**src/rtl/mic_pkg.sv**
```systemverilog
// Constants and types shared between the microphone frame assembler and the beam-summing adder tree.
package mic_pkg;
  localparam int MIC_NUM_CH   = 8;
  localparam int MIC_SAMPLE_W = 19;
  localparam int MIC_CH_W     = 3;

  typedef logic signed [MIC_SAMPLE_W-1:0] sample_t;
  typedef sample_t [MIC_NUM_CH-1:0]       frame_t;

  typedef enum logic {
    ASM_FILL = 1'b0,
    ASM_FULL = 1'b1
  } asm_state_e;
endpackage

```
**src/rtl/mic_frame_assembler_out_reg.sv**
```systemverilog
// Valid/ready holding register for one assembled frame; "free" tells the producer a load lands this cycle.
module frame_out_reg
  import mic_pkg::*;
#(
  parameter type frame_type = frame_t
) (
  input  logic      clk,
  input  logic      rst_n,
  input  logic      load,
  input  frame_type load_data,
  output logic      free,
  output logic      m_valid,
  input  logic      m_ready,
  output frame_type m_data
);

  logic      vld_p0;
  frame_type data_p0;

  // Free when empty or being drained this cycle, so back-to-back frames see no bubble.
  assign free = !vld_p0 || m_ready;

  always_ff @(posedge clk or negedge rst_n) begin
    if (!rst_n) begin
      vld_p0  <= 1'b0;
      data_p0 <= '0;
    end else if (load && free) begin
      vld_p0  <= 1'b1;
      data_p0 <= load_data;
    end else if (m_ready) begin
      vld_p0  <= 1'b0;
    end
  end

  assign m_valid = vld_p0;
  assign m_data  = data_p0;

endmodule

```
**src/rtl/mic_frame_assembler.sv**
```systemverilog
// Gathers time-multiplexed per-microphone samples into one parallel NUM_CH-lane frame for the adder tree.
module mic_frame_assembler
  import mic_pkg::*;
#(
  parameter int NUM_CH   = MIC_NUM_CH,
  parameter int SAMPLE_W = MIC_SAMPLE_W,
  parameter int CNT_W    = 16
) (
  input  logic                       clk,
  input  logic                       rst_n,
  input  logic                       s_valid,
  output logic                       s_ready,
  input  logic signed [SAMPLE_W-1:0] s_data,
  input  logic [$clog2(NUM_CH)-1:0]  s_chan,
  output logic                       m_valid,
  input  logic                       m_ready,
  output logic [NUM_CH*SAMPLE_W-1:0] m_data,
  output logic                       frame_err,
  output logic [CNT_W-1:0]           frame_cnt
);

  localparam int CH_W = $clog2(NUM_CH);
  localparam logic [CH_W-1:0] LAST_CH = CH_W'(NUM_CH - 1);

  typedef logic signed [SAMPLE_W-1:0] lane_t;
  typedef lane_t [NUM_CH-1:0]         frame_w_t;

  asm_state_e      state, state_nxt;
  logic [CH_W-1:0] exp_ch, exp_ch_nxt;
  frame_w_t        asm_buf, asm_buf_nxt;
  frame_w_t        out_frame;
  logic            accept, in_seq, last_lane, out_free, load, err_nxt;

  assign s_ready   = (state == ASM_FILL);
  assign accept    = s_valid && s_ready;
  assign in_seq    = accept && (s_chan == exp_ch);
  assign last_lane = in_seq && (exp_ch == LAST_CH);

  always_comb begin
    state_nxt   = state;
    exp_ch_nxt  = exp_ch;
    asm_buf_nxt = asm_buf;
    load        = 1'b0;
    err_nxt     = 1'b0;

    if (in_seq) begin
      asm_buf_nxt[exp_ch] = s_data;
      exp_ch_nxt          = exp_ch + 1'b1;
    end else if (accept) begin
      // Out-of-order channel: drop the partial frame; a channel-0 sample restarts assembly.
      err_nxt     = 1'b1;
      asm_buf_nxt = '0;
      if (s_chan == '0) begin
        asm_buf_nxt[0] = s_data;
        exp_ch_nxt     = CH_W'(1);
      end else begin
        exp_ch_nxt     = '0;
      end
    end

    case (state)
      ASM_FILL: begin
        if (last_lane) begin
          load = 1'b1;
          if (!out_free) state_nxt = ASM_FULL;
        end
      end
      ASM_FULL: begin
        load = 1'b1;
        if (out_free) state_nxt = ASM_FILL;
      end
      default: state_nxt = ASM_FILL;
    endcase
  end

  always_ff @(posedge clk or negedge rst_n) begin
    if (!rst_n) begin
      state     <= ASM_FILL;
      exp_ch    <= '0;
      asm_buf   <= '0;
      frame_err <= 1'b0;
      frame_cnt <= '0;
    end else begin
      state     <= state_nxt;
      exp_ch    <= exp_ch_nxt;
      asm_buf   <= asm_buf_nxt;
      frame_err <= err_nxt;
      if (m_valid && m_ready) frame_cnt <= frame_cnt + CNT_W'(1);
    end
  end

  // Output stage: asm_buf_nxt already carries the final lane when the frame completes.
  frame_out_reg #(
    .frame_type (frame_w_t)
  ) u_out_reg (
    .clk       (clk),
    .rst_n     (rst_n),
    .load      (load),
    .load_data (asm_buf_nxt),
    .free      (out_free),
    .m_valid   (m_valid),
    .m_ready   (m_ready),
    .m_data    (out_frame)
  );

  assign m_data = out_frame;

endmodule

```
**config.mk**
```make
export PLATFORM = ihp-sg13g2
export DESIGN_NAME = mic_frame_assembler
export DESIGN_NICKNAME = d
export VERILOG_FILES = /design/src/rtl/mic_pkg.sv /design/src/rtl/mic_frame_assembler_out_reg.sv /design/src/rtl/mic_frame_assembler.sv
export SDC_FILE = /design/constraint.sdc
export NUM_CORES = 1
export LEC_CHECK = 0
export BUFFER_PORTS_ARGS = -buffer_cell sg13g2_buf_2
export CAP_MARGIN = 5
export CELL_PAD_IN_SITES_DETAIL_PLACEMENT = 2
export CELL_PAD_IN_SITES_GLOBAL_PLACEMENT = 2
export CORE_MARGIN = 30
export CORE_UTILIZATION = 45
export CTS_CLUSTER_SIZE = 8
export DETAILED_ROUTE_END_ITERATION = 10
export PLACE_DENSITY = 0.93
export SYNTH_ARGS = -nofsm -noshare
export SYNTH_HDL_FRONTEND = slang
export SYNTH_SLANG_ARGS = --single-unit
```
**constraint.sdc**
```tcl
create_clock -name clk -period 3.5 [get_ports clk]
set_clock_uncertainty 0.15 [all_clocks]
set_input_delay 0.525 -clock clk [delete_from_list [all_inputs] [get_ports clk]]
set_output_delay 0.525 -clock clk [all_outputs]
set_load 0.01 [all_outputs]
```
# --- Word level (Yosys, flattened, before mapping) ---
# Index checks and enable logic that the tools add are counted.
totals:
  reg_bits: 326
  inputBits: 26
  out_inout_bits: 171
classes:
  addsub: 2
  magnitude_cmp: 2
  eq_ne: 2
  muxes: 18
  bitwise: 1
  n_reduce_logical: 11
op_table:
  columns: ["op", "n"]
  rows:
  - ["two-way mux 152 bit", 2]
  - ["bitwise mux 152 bit", 1]
  - ["demux 19 bit (select 3 bit)", 1]
  - ["two-way mux 19 bit", 2]
  - ["adder 16 x 1 -> 16 bit (second input constant)", 1]
  - ["two-way mux 1 bit", 8]
  - ["logical AND 1 bit", 6]
  - ["two-way mux 3 bit", 2]
  - ["less-than comparator 3 x 4 -> 1 bit (second input constant)", 1]
  - ["one-hot mux 1 bit (2 select lines)", 2]
  - ["nonzero test 2 bit", 2]
  - ["adder 3 x 1 -> 3 bit (second input constant)", 1]
  - ["equality test 3 bit", 1]
  - ["equality test 3 bit (second input constant)", 1]
  - [">= comparator 3 x 1 -> 1 bit (second input constant)", 1]
  - ["logical NOT 3 bit", 1]
  - ["logical NOT 1 bit", 1]
  - ["logical OR 1 bit", 1]
  - ["inverter 1 bit", 1]

# --- Depth between registers and ports, before layout ---
# Gate-level depths: netlist of the first run.
depth:
  word_depth: 8
  depth_mapped: 9
  depth_no_buf: 5

# --- Cells and area by module ---
# From an unflattened synthesis of the first run, not the netlist that was laid out.
unflattened:
  cells_unflattened: 1114
  hier_area_um2: 24782.9
by_module_without_submodules:
  columns: ["module", "n_inst", "cells_per_inst", "area_per_inst_um2", "seq_area_each_um2"]
  rows:
  - ["mic_frame_assembler", 1, 789, 13894.6, 8475.1]
  - ["frame_out_reg", 1, 325, 10888.2, 7495.3]

# --- Worst setup path before layout of the first run ---
# No wires, ideal clock.
synth_path:
  kind: "input -> register"
  start: "input m_ready"
  end: "register frame_cnt[15]"
  arrival_time_ns: 1.374
  t_required_ns: 3.227
  slack_ns: 1.853
  path_stages: 7
  path_buffers: 2
  cell_sequence: "and4_1 > buf_2 > nand4_1 > buf_4 > nor4_2 > nand3_1 > xnor2_1"
synth_between:
  elab_chain_cells: 1
synth_rtl:
  columns: ["item", "line", "rtl"]
  rows:
  - ["from (decl)", "mic_frame_assembler.sv:16", "input logic m_ready,"]
  - ["logical AND 1 bit", "mic_frame_assembler.sv:88", "if (m_valid && m_ready) frame_cnt <= frame_cnt + CNT_W'(1);"]
  - ["to (signal assigned)", "mic_frame_assembler.sv:88", null]
  - ["to (decl)", "mic_frame_assembler.sv:19", "output logic [CNT_W-1:0] frame_cnt"]
# No other way between the ends.
# A chain may end at the register's enable or synchronous reset.

==> metrics.md, run 1 <==
| Metric | Value |
|---|---|
| Status | finished, final reports clean |
| Port Buffers | 196 |
| Top FF cell, synth | dfrbpq_1 |
| Crit end category | flop |
| Cell leakage power | 1.80 uW |
| Initial Util | 0.457 |
| Final core utilization | 0.517 |
| Min-delay src | asm_buf[51] |
| PD cells | 307 nW/um^2 |
| Max Buffers Root-to-Sink | 3 |
| Max-Cap Viols | 0 |
| Max-slew violations | 0 |
| CP required | 3.54 ns |
| CP max stage delay | 0.53 ns |
| Crit path kind | in2reg |
| Reg2reg end | asm_buf[84] |
| Synth top cells by count | dfrbpq_1, mux2_1, inv_1 |
| Relative slew margins | 0.725 |
| Routed vias | 8616 |
| DR pass1 iterations | 4 |
| Fin Setup TNS | 0 ns |
| Final hold violation count | 0 |
| Filler cells | 3054 |
| DP Wirelength | 42300 um |
| Number of post-CTS setup repair buffers | 0 |
| Number of cells on the worst reg-to-reg path | 7 |
| Top post-synthesis cells by area | dfrbpq_1, mux2_1, buf_8 |
| CP Launch Point | s_valid |
| Post-cts resize count | 0 |
| DR WL/cell | 43.3 um |
| Sequential cell area fraction in the yosys report | 0.650 |
| Clock latency on the worst-skew pair | 0.32 ns |
| Slowest CP cell | nor4_1 |
| Hold EP | asm_buf[51] |
| CP Data Arrival Time | 2.39 ns |
| Global route overflow | 0 |
| DRT Wirelength | 56900 um |
| RSZ-0062 raised after global routing | no |
| Nets | 1334 |
| CTS root buf | buf_8 |
| Final setup vio count | 0 |
| Hold crit path type | reg2reg |
| Fmax | 0.425 GHz |
| R2R Setup Slk | 1.25 ns |
| Chip height | 294 um |
| Initial drt markers | 445 |
| Worst-path clk slew | 0.03 ns |
| Tot Pwr | 8520 uW |
| Cells along the critical path | buf_2 -> nor2b_1 -> nand2b_1 -> nor4_1 -> buf_1 -> buf_1 -> a22oi_1 -> inv_1 |
| Yosys top cell by area | dfrbpq_1 |
| Flops & latches, synth | 326 |
| Hold Path Cell Cnt | 2 |
| Worst-Margin Slew | 0.690 ns |
| Max-fanout violation count | 0 |
| Fraction of layout cells with a size suffix above 1 | 0.217 |
| YS warnings | 1 |
| I/O pin cnt | 197 |
| Post-Synthesis Cells | 1018 |
| Cts bufs inserted | 50 |
| Initial antenna violation count | 0 |
| Clock sink count | 326 |
| Top cell by count, worst path | buf_1 |
| GRT Total Usage | 0.0852 |
| CP Max Fanout | 8 |
| Vias per inst | 6.56 |
| R2R Path Start | state |
| Antenna fix cells | 0 |
| Area delta synth->final | 13.1% |
| Syn Nets | 1044 |
| Distinct cells, synth | 33 |
| Largest net degree at the start of global routing | 9 |
| Core Area | 53800 um^2 |
| Fin crit share | 0.672 |
| First-pass GRT wire length | 83000 um |
| Synth top area share | 0.650 |
| CTS tree | built |
| Vias in the first global route | 9530 |
| Critical path startpoint category | input port |
| Top-count cell post-synth | dfrbpq_1 |
| CTS H-Tree Depth | 3 |
| Row cnt | 61 |
| Avg Inst Size Synth | 24.1 um^2 |
| Post-Synthesis Cell Area | 24600 um^2 |
| Hold_buf cts | 0 |
| Post-route DRC violation count | 0 |
| Die W | 294 um |
| ANT nets after route | 0 |
| Final GP Congestion | 0.527 |
| Max IR drop VDD | 9560 uV |
| Die area | 86300 um^2 |
| Well Taps | 0 |
| Final min period | 2.35 ns |
==> power by group <==
part | internal (uW) | switching, uW | total [uW]
Combinational | 37.9 | 139 | 177
Sequential | 5060 | 6.65 | 5070
Clock | 2170 | 1110 | 3280
Total | 7270 | 1250 | 8520
==> cell usage in the layout (no fill, tap or decap), types with 21 or more instances in the layout <==
cell and instances:
buf_2 201, buf_16 48, a21o_1 21, mux2_1 152, dfrbpq_1 326, o21ai_1 84, a22oi_1 57, inv_1 119
nand2_1 71, buf_1 113
==> routing by layer <==
layer / vias up / track usage / part of all wire / wire [um]
Metal1: 4243 / - / - / -
Metal2: 4301 / 0.226 / 0.58 / 32800
Metal3: 72 / 0.124 / 0.41 / 23500
Metal4: 0 / 0.00104 / 0.0092 / 525
Metal5: - / 0 / 0 / 0
==> logic make-up after synthesis <==
kind of cell / count (synthesis) / synth area share
AO/OA/AOI/OAI: 169 / 0.0698
buffers and inverters: 196 / 0.101
flip-flops: 326 / 0.650
AND/OR/NAND/NOR: 156 / 0.0556
multiplexers: 152 / 0.112
XOR/XNOR: 19 / 0.0112
==> layout make-up <==
class / count / area (um^2) / area share
sequential: 326 / 16000 / 0.575
multi-input combinational: 496 / 6120 / 0.220
timing repair buffer: 315 / 2660 / 0.0956
clock buffer: 57 / 2390 / 0.0860
inverter: 119 / 648 / 0.0233
clock inverter: 1 / 7.26 / 0.000261
==> through the flow <==
stage	cell area [um^2]	setup slack, ns	hold slack (ns)	cells
final	27800	1.15	0.140	1314
after floorplan	24600	1.85	0.112	1018
after CTS	27800	1.20	0.144	1314
after detailed placement	25400	0.892	0.128	1256
after global placement	25400	0.997	0.120	1256
after global routing	27800	1.06	0.153	1314
==> worst max path at each step <==
stage	to	slack, ns	cells past startpoint
global route	asm_buf[84]	1.06	8
detailed placement	asm_buf[84]	0.89	8
floorplan	frame_cnt[15]	1.85	7
global placement	asm_buf[90]	1.0	8
finish	asm_buf[84]	1.15	8
CTS	asm_buf[84]	1.20	8
==> flip-flops by register name, summed over array words and instances (netlist names) <==
register	cells
exp_ch	3
frame_err	1
state	1
frame_cnt	16
asm_buf	152
u_out_reg.m_valid	1
u_out_reg.m_data	152
==> critical path: cells and delay by family <==
family / cells / cell delay [ns]
AOI/OAI and AO/OA: 1 / 0.13
buffers and inverters: 4 / 0.67
and+or+nand+nor: 3 / 1.07
Power figures use the tool's default switching activity.
==> run 2: changes to the inputs <==
--- a/config.mk
+++ b/config.mk
@@ -5,15 +5,16 @@
 export SDC_FILE = /design/constraint.sdc
 export NUM_CORES = 1
 export LEC_CHECK = 0
+export ABC_AREA = 1
 export BUFFER_PORTS_ARGS = -buffer_cell sg13g2_buf_2
 export CAP_MARGIN = 5
 export CELL_PAD_IN_SITES_DETAIL_PLACEMENT = 2
 export CELL_PAD_IN_SITES_GLOBAL_PLACEMENT = 2
 export CORE_MARGIN = 30
-export CORE_UTILIZATION = 45
+export CORE_UTILIZATION = 40
 export CTS_CLUSTER_SIZE = 8
 export DETAILED_ROUTE_END_ITERATION = 10
-export PLACE_DENSITY = 0.93
+export PLACE_DENSITY = 0.87
 export SYNTH_ARGS = -nofsm -noshare
 export SYNTH_HDL_FRONTEND = slang
 export SYNTH_SLANG_ARGS = --single-unit
==> constraint.sdc (replaced) <==
create_clock -name clk -period 2.35 [get_ports clk]
set_clock_uncertainty 0.15 [all_clocks]
set_input_delay 0.3525 -clock clk [delete_from_list [all_inputs] [get_ports clk]]
set_output_delay 0.3525 -clock clk [all_outputs]
set_load 0.01 [all_outputs]
==> run 2 against run 1 <==
Net effect:
- clock power is 49% higher
- die area up 4.2%
- total power rose by 49%
- worst setup slack got worse by 0.86 ns
- count of clock-buffer cells in the layout stayed put
- final cell count is 6.1% higher
- cell area grew 0.20%
- register-to-register slack worse by 0.97 ns
- combinational power is 55% higher
==> metrics.md, run 2 <==
| Metric | Value |
|---|---|
| Synthesized-area fraction occupied by and/or/nand/nor cells | 0.0612 |
| Fin Setup TNS | 0 ns |
| Vias in the first global route | 10158 |
| Largest net degree at the start of global routing | 9 |
| GRT Total Usage | 0.0829 |
| Die W | 300 um |
| Final GP Congestion | 0.540 |
| R2R Setup Slk | 0.28 ns |
| Distinct cells, synth | 25 |
| Antenna fix cells | 0 |
| Hold slack | 0.104 ns |
| Sequential cell area fraction in the yosys report | 0.694 |
| Number of post-CTS setup repair buffers | 0 |
| Number of cells on the worst reg-to-reg path | 11 |
| Synth top cells by count | dfrbpq_1, o21ai_1, a21oi_1 |
| Post-Synthesis Cell Area | 23000 um^2 |
| CP required | 2.39 ns |
| Mux cell area share after synthesis | 0.0757 |
| Critical path startpoint category | flop |
| Max-fanout violation count | 0 |
| Row cnt | 63 |
| CP Max Fanout | 8 |
| Non-Filler Instances | 1394 |
| Reg2reg end | u_out_reg.m_data[12] |
| Status | finished, final reports clean |
| Global route overflow | 0 |
| Cts bufs inserted | 50 |
| Max Buffers Root-to-Sink | 3 |
| First-pass GRT wire length | 84600 um |
| YS warnings | 1 |
| Crit end category | flop |
| Top-count cell post-synth | dfrbpq_1 |
| Post-Synthesis Cells | 1053 |
| PD cells | 457 nW/um^2 |
| Max-Cap Viols | 0 |
| Clock latency on the worst-skew pair | 0.32 ns |
| Final setup vio count | 0 |
| Worst-Margin Slew | 0.530 ns |
| R2R Path Start | exp_ch[2] |
| Compound-cell area share of the yosys netlist | 0.110 |
| Yosys top cell by area | dfrbpq_1 |
| Post-synthesis xor/xnor area fraction | 0.00631 |
| Fraction of layout cells with a size suffix above 1 | 0.211 |
| Avg Inst Size Synth | 21.9 um^2 |
| DR pass1 iterations | 4 |
| CTS tree | built |
| Cell leakage power | 2.01 uW |
| Post-route DRC violation count | 0 |
| Well Taps | 0 |
| DRT Wirelength | 58000 um |
| DR WL/cell | 41.6 um |
| Hold_buf cts | 0 |
| Max-slew violations | 0 |
| Initial drt markers | 407 |
| Final min period | 2.07 ns |
| Nets | 1414 |
| I/O pin cnt | 197 |
| Largest family of logic cells by synthesized area | compound AO/OA/AOI/OAI gates |
| Core Area | 57000 um^2 |
| Vias per inst | 6.38 |
| Clock sink count | 326 |
| Chip height | 300 um |
| Fin crit share | 0.879 |
| Worst-path clk slew | 0.03 ns |
| Initial Util | 0.403 |
| CP max stage delay | 0.37 ns |
| CP Data Arrival Time | 2.10 ns |
| Cells along the critical path | inv_2 -> nand2b_1 -> a21oi_1 -> nand2_2 -> buf_1 -> inv_2 -> buf_1 -> a21oi_1 -> buf_8 -> a22oi_1 -> a21oi_1 |
| Hold crit path type | in2async |
| Final hold violation count | 0 |
| Cell count after placement | 1336 |
| Initial antenna violation count | 0 |
| Slowest CP cell | a21oi_1 |
| Post-cts resize count | 0 |
| Flops & latches, synth | 326 |
| Synth top area share | 0.694 |
| ANT nets after route | 0 |
| Crit path kind | reg2reg |
| CTS root buf | buf_8 |
| Fmax | 0.484 GHz |
| CTS H-Tree Depth | 3 |
| Final core utilization | 0.488 |
| Max IR drop VDD | 6780 uV |
| RSZ-0062 raised after global routing | no |
| Commonest non-fill, non-tap cell in the layout | dfrbpq_1 |
| Top cell by count, worst path | a21oi_1 |
| Port Buffers | 196 |
| Top post-synthesis cells by area | dfrbpq_1, mux2_1, o21ai_1 |
| Most frequent cells in the layout | dfrbpq_1, buf_2, buf_1 |
| Area delta synth->final | 21.0% |
| Syn Nets | 1079 |
| Die area | 89900 um^2 |
| Top FF cell, synth | dfrbpq_1 |
| Routed vias | 8894 |
| DP Wirelength | 44100 um |
| Relative slew margins | 0.789 |
## run 2: report_power, final
part | internal, uW | switching [uW]
Combinational | 61.5 | 213
Clock | 3230 | 1670
Sequential | 7540 | 7.57
Total | 10800 | 1890
## run 2: logic make-up after synthesis
family	after synthesis
AOI/OAI and AO/OA	269
xor gates and xnor gates	10
buffers and inverters	169
DFF	326
muxes	96
and+or+nand+nor	183
## run 2: area by class of cell
class / count / area (um^2)
clock buffer: 57 / 2390
clock inverter: 1 / 7.26
fill: 3288 / 29200
inverter: 98 / 539
multi-input combinational: 558 / 5840
sequential: 326 / 16000
timing repair buffer: 354 / 3100
## run 2: routing by layer
metal   wire (um)  global-route usage
Metal4        842             0.00180
Metal2      31100               0.201
Metal5          0                   0
Metal3      26000               0.135
## run 2: worst max-delay path by stage
stage          cells past startpoint  startpoint               endpoint
2_1_floorplan                     10     s_valid  u_out_reg.m_data[125]
3_3_place_gp                      11     s_valid   u_out_reg.m_data[36]
3_5_place_dp                      11     s_valid   u_out_reg.m_data[36]
4_1_cts                            9   exp_ch[2]   u_out_reg.m_data[54]
5_1_grt                           11   exp_ch[2]   u_out_reg.m_data[12]
6_report                          11   exp_ch[2]   u_out_reg.m_data[12]
## run 2: worst max-delay path, delay by kind of cell, from the launching register on
kind	cells	cell delay, ns
DFF	1	0.28
buffers and inverters	5	0.70
and+or+nand+nor	2	0.11
AOI/OAI and AO/OA	4	0.70
## run 2: metrics by stage
stage / area (um^2) / total power (uW) / worst slack [ns]
after floorplan: 23000 / 7700 / 0.677
after global placement: 25500 / 7870 / 0.180
final: 27800 / 12700 / 0.283
after CTS: 27800 / 12800 / 0.293
after detailed placement: 25500 / 7880 / 0.138
after global routing: 27800 / 13000 / 0.130
==> run 3: changes to the inputs <==
--- a/config.mk
+++ b/config.mk
@@ -14,7 +14,9 @@
 export CORE_UTILIZATION = 40
 export CTS_CLUSTER_SIZE = 8
 export DETAILED_ROUTE_END_ITERATION = 10
+export MAX_ROUTING_LAYER = Metal4
 export PLACE_DENSITY = 0.87
+export REMOVE_ABC_BUFFERS = 1
 export SYNTH_ARGS = -nofsm -noshare
 export SYNTH_HDL_FRONTEND = slang
 export SYNTH_SLANG_ARGS = --single-unit
==> run 3 against run 2 <==
Net effect:
- critical path depth decreased by 1
- maximum frequency increased by 3.4%
- utilization about the same
==> metrics.md, run 3 (synthesized netlist as in run 2, its figures left out) <==
| Metric | Value |
|---|---|
| Fin Setup TNS | 0 ns |
| Slowest CP cell | nand2_1 |
| Max-slew violations | 0 |
| RSZ-0062 raised after global routing | no |
| Clock sink count | 326 |
| Core Area | 57000 um^2 |
| Sw Pwr | 1870 uW |
| Cell leakage power | 2.00 uW |
| I/O pin cnt | 197 |
| Vias in the first global route | 10109 |
| Worst-Margin Slew | 0.387 ns |
| Routed vias | 8885 |
| Global route overflow | 0 |
| Hold crit path type | in2reg |
| Antenna fix cells | 0 |
| Relative slew margins | 0.846 |
| R2R Path Start | exp_ch[1] |
| Number of post-CTS setup repair buffers | 0 |
| Max IR drop VDD | 7970 uV |
| Clock latency on the worst-skew pair | 0.32 ns |
| Number of cells on the worst reg-to-reg path | 10 |
| Cells along the critical path | xnor2_1 -> nand2_1 -> a21oi_1 -> nand2_2 -> buf_1 -> inv_2 -> nand2_1 -> buf_2 -> o21ai_1 -> mux2_1 |
| CTS root buf | buf_8 |
| Port Buffers | 196 |
| CP Data Arrival Time | 2.05 ns |
| Initial antenna violation count | 0 |
| Tot Pwr | 12700 uW |
| Row cnt | 63 |
| Largest net degree at the start of global routing | 9 |
| ANT nets after route | 0 |
| Post-cts resize count | 0 |
| Area delta synth->final | 20.9% |
| Sequential power share | 0.593 |
| Final hold violation count | 0 |
| Cts bufs inserted | 50 |
| Reg2reg end | u_out_reg.m_data[95] |
| Die W | 300 um |
| Initial Util | 0.403 |
| Nets | 1406 |
| Hold EP | frame_cnt[0] |
| Filler cells | 3330 |
| CTS tree | built |
| Clock group share of total power | 0.385 |
| Sw Share | 0.147 |
| Max Buffers Root-to-Sink | 3 |
| Hold slack | 0.0935 ns |
| Cell Int Power | 10800 uW |
| First-pass GRT wire length | 83400 um |
| Commonest non-fill, non-tap cell in the layout | dfrbpq_1 |
| Initial drt markers | 361 |
| Status | finished, final reports clean |
| Crit path kind | reg2reg |
| Critical path startpoint category | flop |
| PD cells | 457 nW/um^2 |
| Chip height | 300 um |
| DR WL/cell | 40.9 um |
| Crit end category | flop |
| DR pass1 iterations | 4 |
| Fin worst setup slack | 0.351 ns |
| Hold Path Cell Cnt | 3 |
| DRT Wirelength | 56700 um |
| Gate power share | 0.022 |
| CP required | 2.40 ns |
| Post-route DRC violation count | 0 |
| GRT Total Usage | 0.113 |
| R2R Setup Slk | 0.35 ns |
| Fraction of layout cells with a size suffix above 1 | 0.216 |
| Hold_buf cts | 0 |
| Final min period | 2.00 ns |
| Fin crit share | 0.851 |
| Well Taps | 0 |
| Min-delay src | m_ready |
| Final GP Congestion | 0.645 |
| DP Wirelength | 42700 um |
| Most frequent cells in the layout | dfrbpq_1, buf_2, buf_1 |
| Max-fanout violation count | 0 |
| Top cell by count, worst path | nand2_1 |
| Die area | 89900 um^2 |
| Fmax | 0.500 GHz |
| CP max stage delay | 0.31 ns |
| Vias per inst | 6.41 |
| Max-Cap Viols | 0 |
| Pre-CTS WS | 0.162 ns |
| CTS H-Tree Depth | 3 |
| CP Max Fanout | 8 |
| Worst-path clk slew | 0.03 ns |
| Final setup vio count | 0 |
[run 3: cell types whose count changed in the layout (fill, tap and decap cells not counted), sizes merged]
| cell | delta |
|---|---|
| buf | -8 |
[run 3: power groups by stage]
| stage | Combinational [uW] | Sequential, uW | Clock, uW |
|---|---|---|---|
| after global placement | 266 | 7610 | 0 |
| after global routing | 305 | 7540 | 5120 |
| after floorplan | 61.2 | 7610 | 0 |
| after detailed placement | 276 | 7610 | 0 |
| final | 276 | 7550 | 4890 |
| after CTS | 279 | 7540 | 4930 |
[run 3: critical path: cells and delay by family (launching register included)]
kind,cells,cell delay (ns)
compound gates,2,0.27
flops,1,0.23
buf+inv,3,0.48
simple gates,3,0.48
xor+xnor,1,0.13
mux,1,0.13
[run 3: cell type report]
class / count / area [um^2] / area share
multi-input combinational: 558 / 5840 / 0.210
clock buffer: 57 / 2390 / 0.0859
timing repair buffer: 346 / 3080 / 0.111
sequential: 326 / 16000 / 0.574
clock inverter: 1 / 7.26 / 0.000261
inverter: 98 / 539 / 0.0194
[run 3: routing by layer]
layer | part of all wire | GRT usage | up-vias | routed length [um]
Metal3 | 0.43 | 0.127 | 81 | 24600
Metal2 | 0.55 | 0.206 | 4358 | 31300
Metal4 | 0.014 | 0.00161 | 0 | 801
Metal5 | 0 | - | - | 0
Metal1 | - | - | 4446 | -
[run 3: worst max path at each step]
stage / start / to / slack, ns / depth (start not counted)
after floorplan: s_valid / u_out_reg.m_data[100] / -2.51 / 8
after global placement: s_valid / u_out_reg.m_data[110] / 0.21 / 11
after detailed placement: s_valid / u_out_reg.m_data[95] / 0.16 / 11
after CTS: exp_ch[1] / u_out_reg.m_data[95] / 0.37 / 10
after global routing: exp_ch[1] / u_out_reg.m_data[36] / 0.17 / 10
final: exp_ch[1] / u_out_reg.m_data[95] / 0.35 / 10
[run 3: per-stage QoR]
| stage | util | area, um^2 | std cells |
|---|---|---|---|
| 6_report | 0.488 | 27800 | 1386 |
| 3_5_place_dp | 0.446 | 25400 | 1328 |
| 5_1_grt | 0.488 | 27800 | 1386 |
| 4_1_cts | 0.488 | 27800 | 1386 |
| 3_3_place_gp | 0.446 | 25400 | 1328 |
| 2_1_floorplan | - | 22300 | 982 |
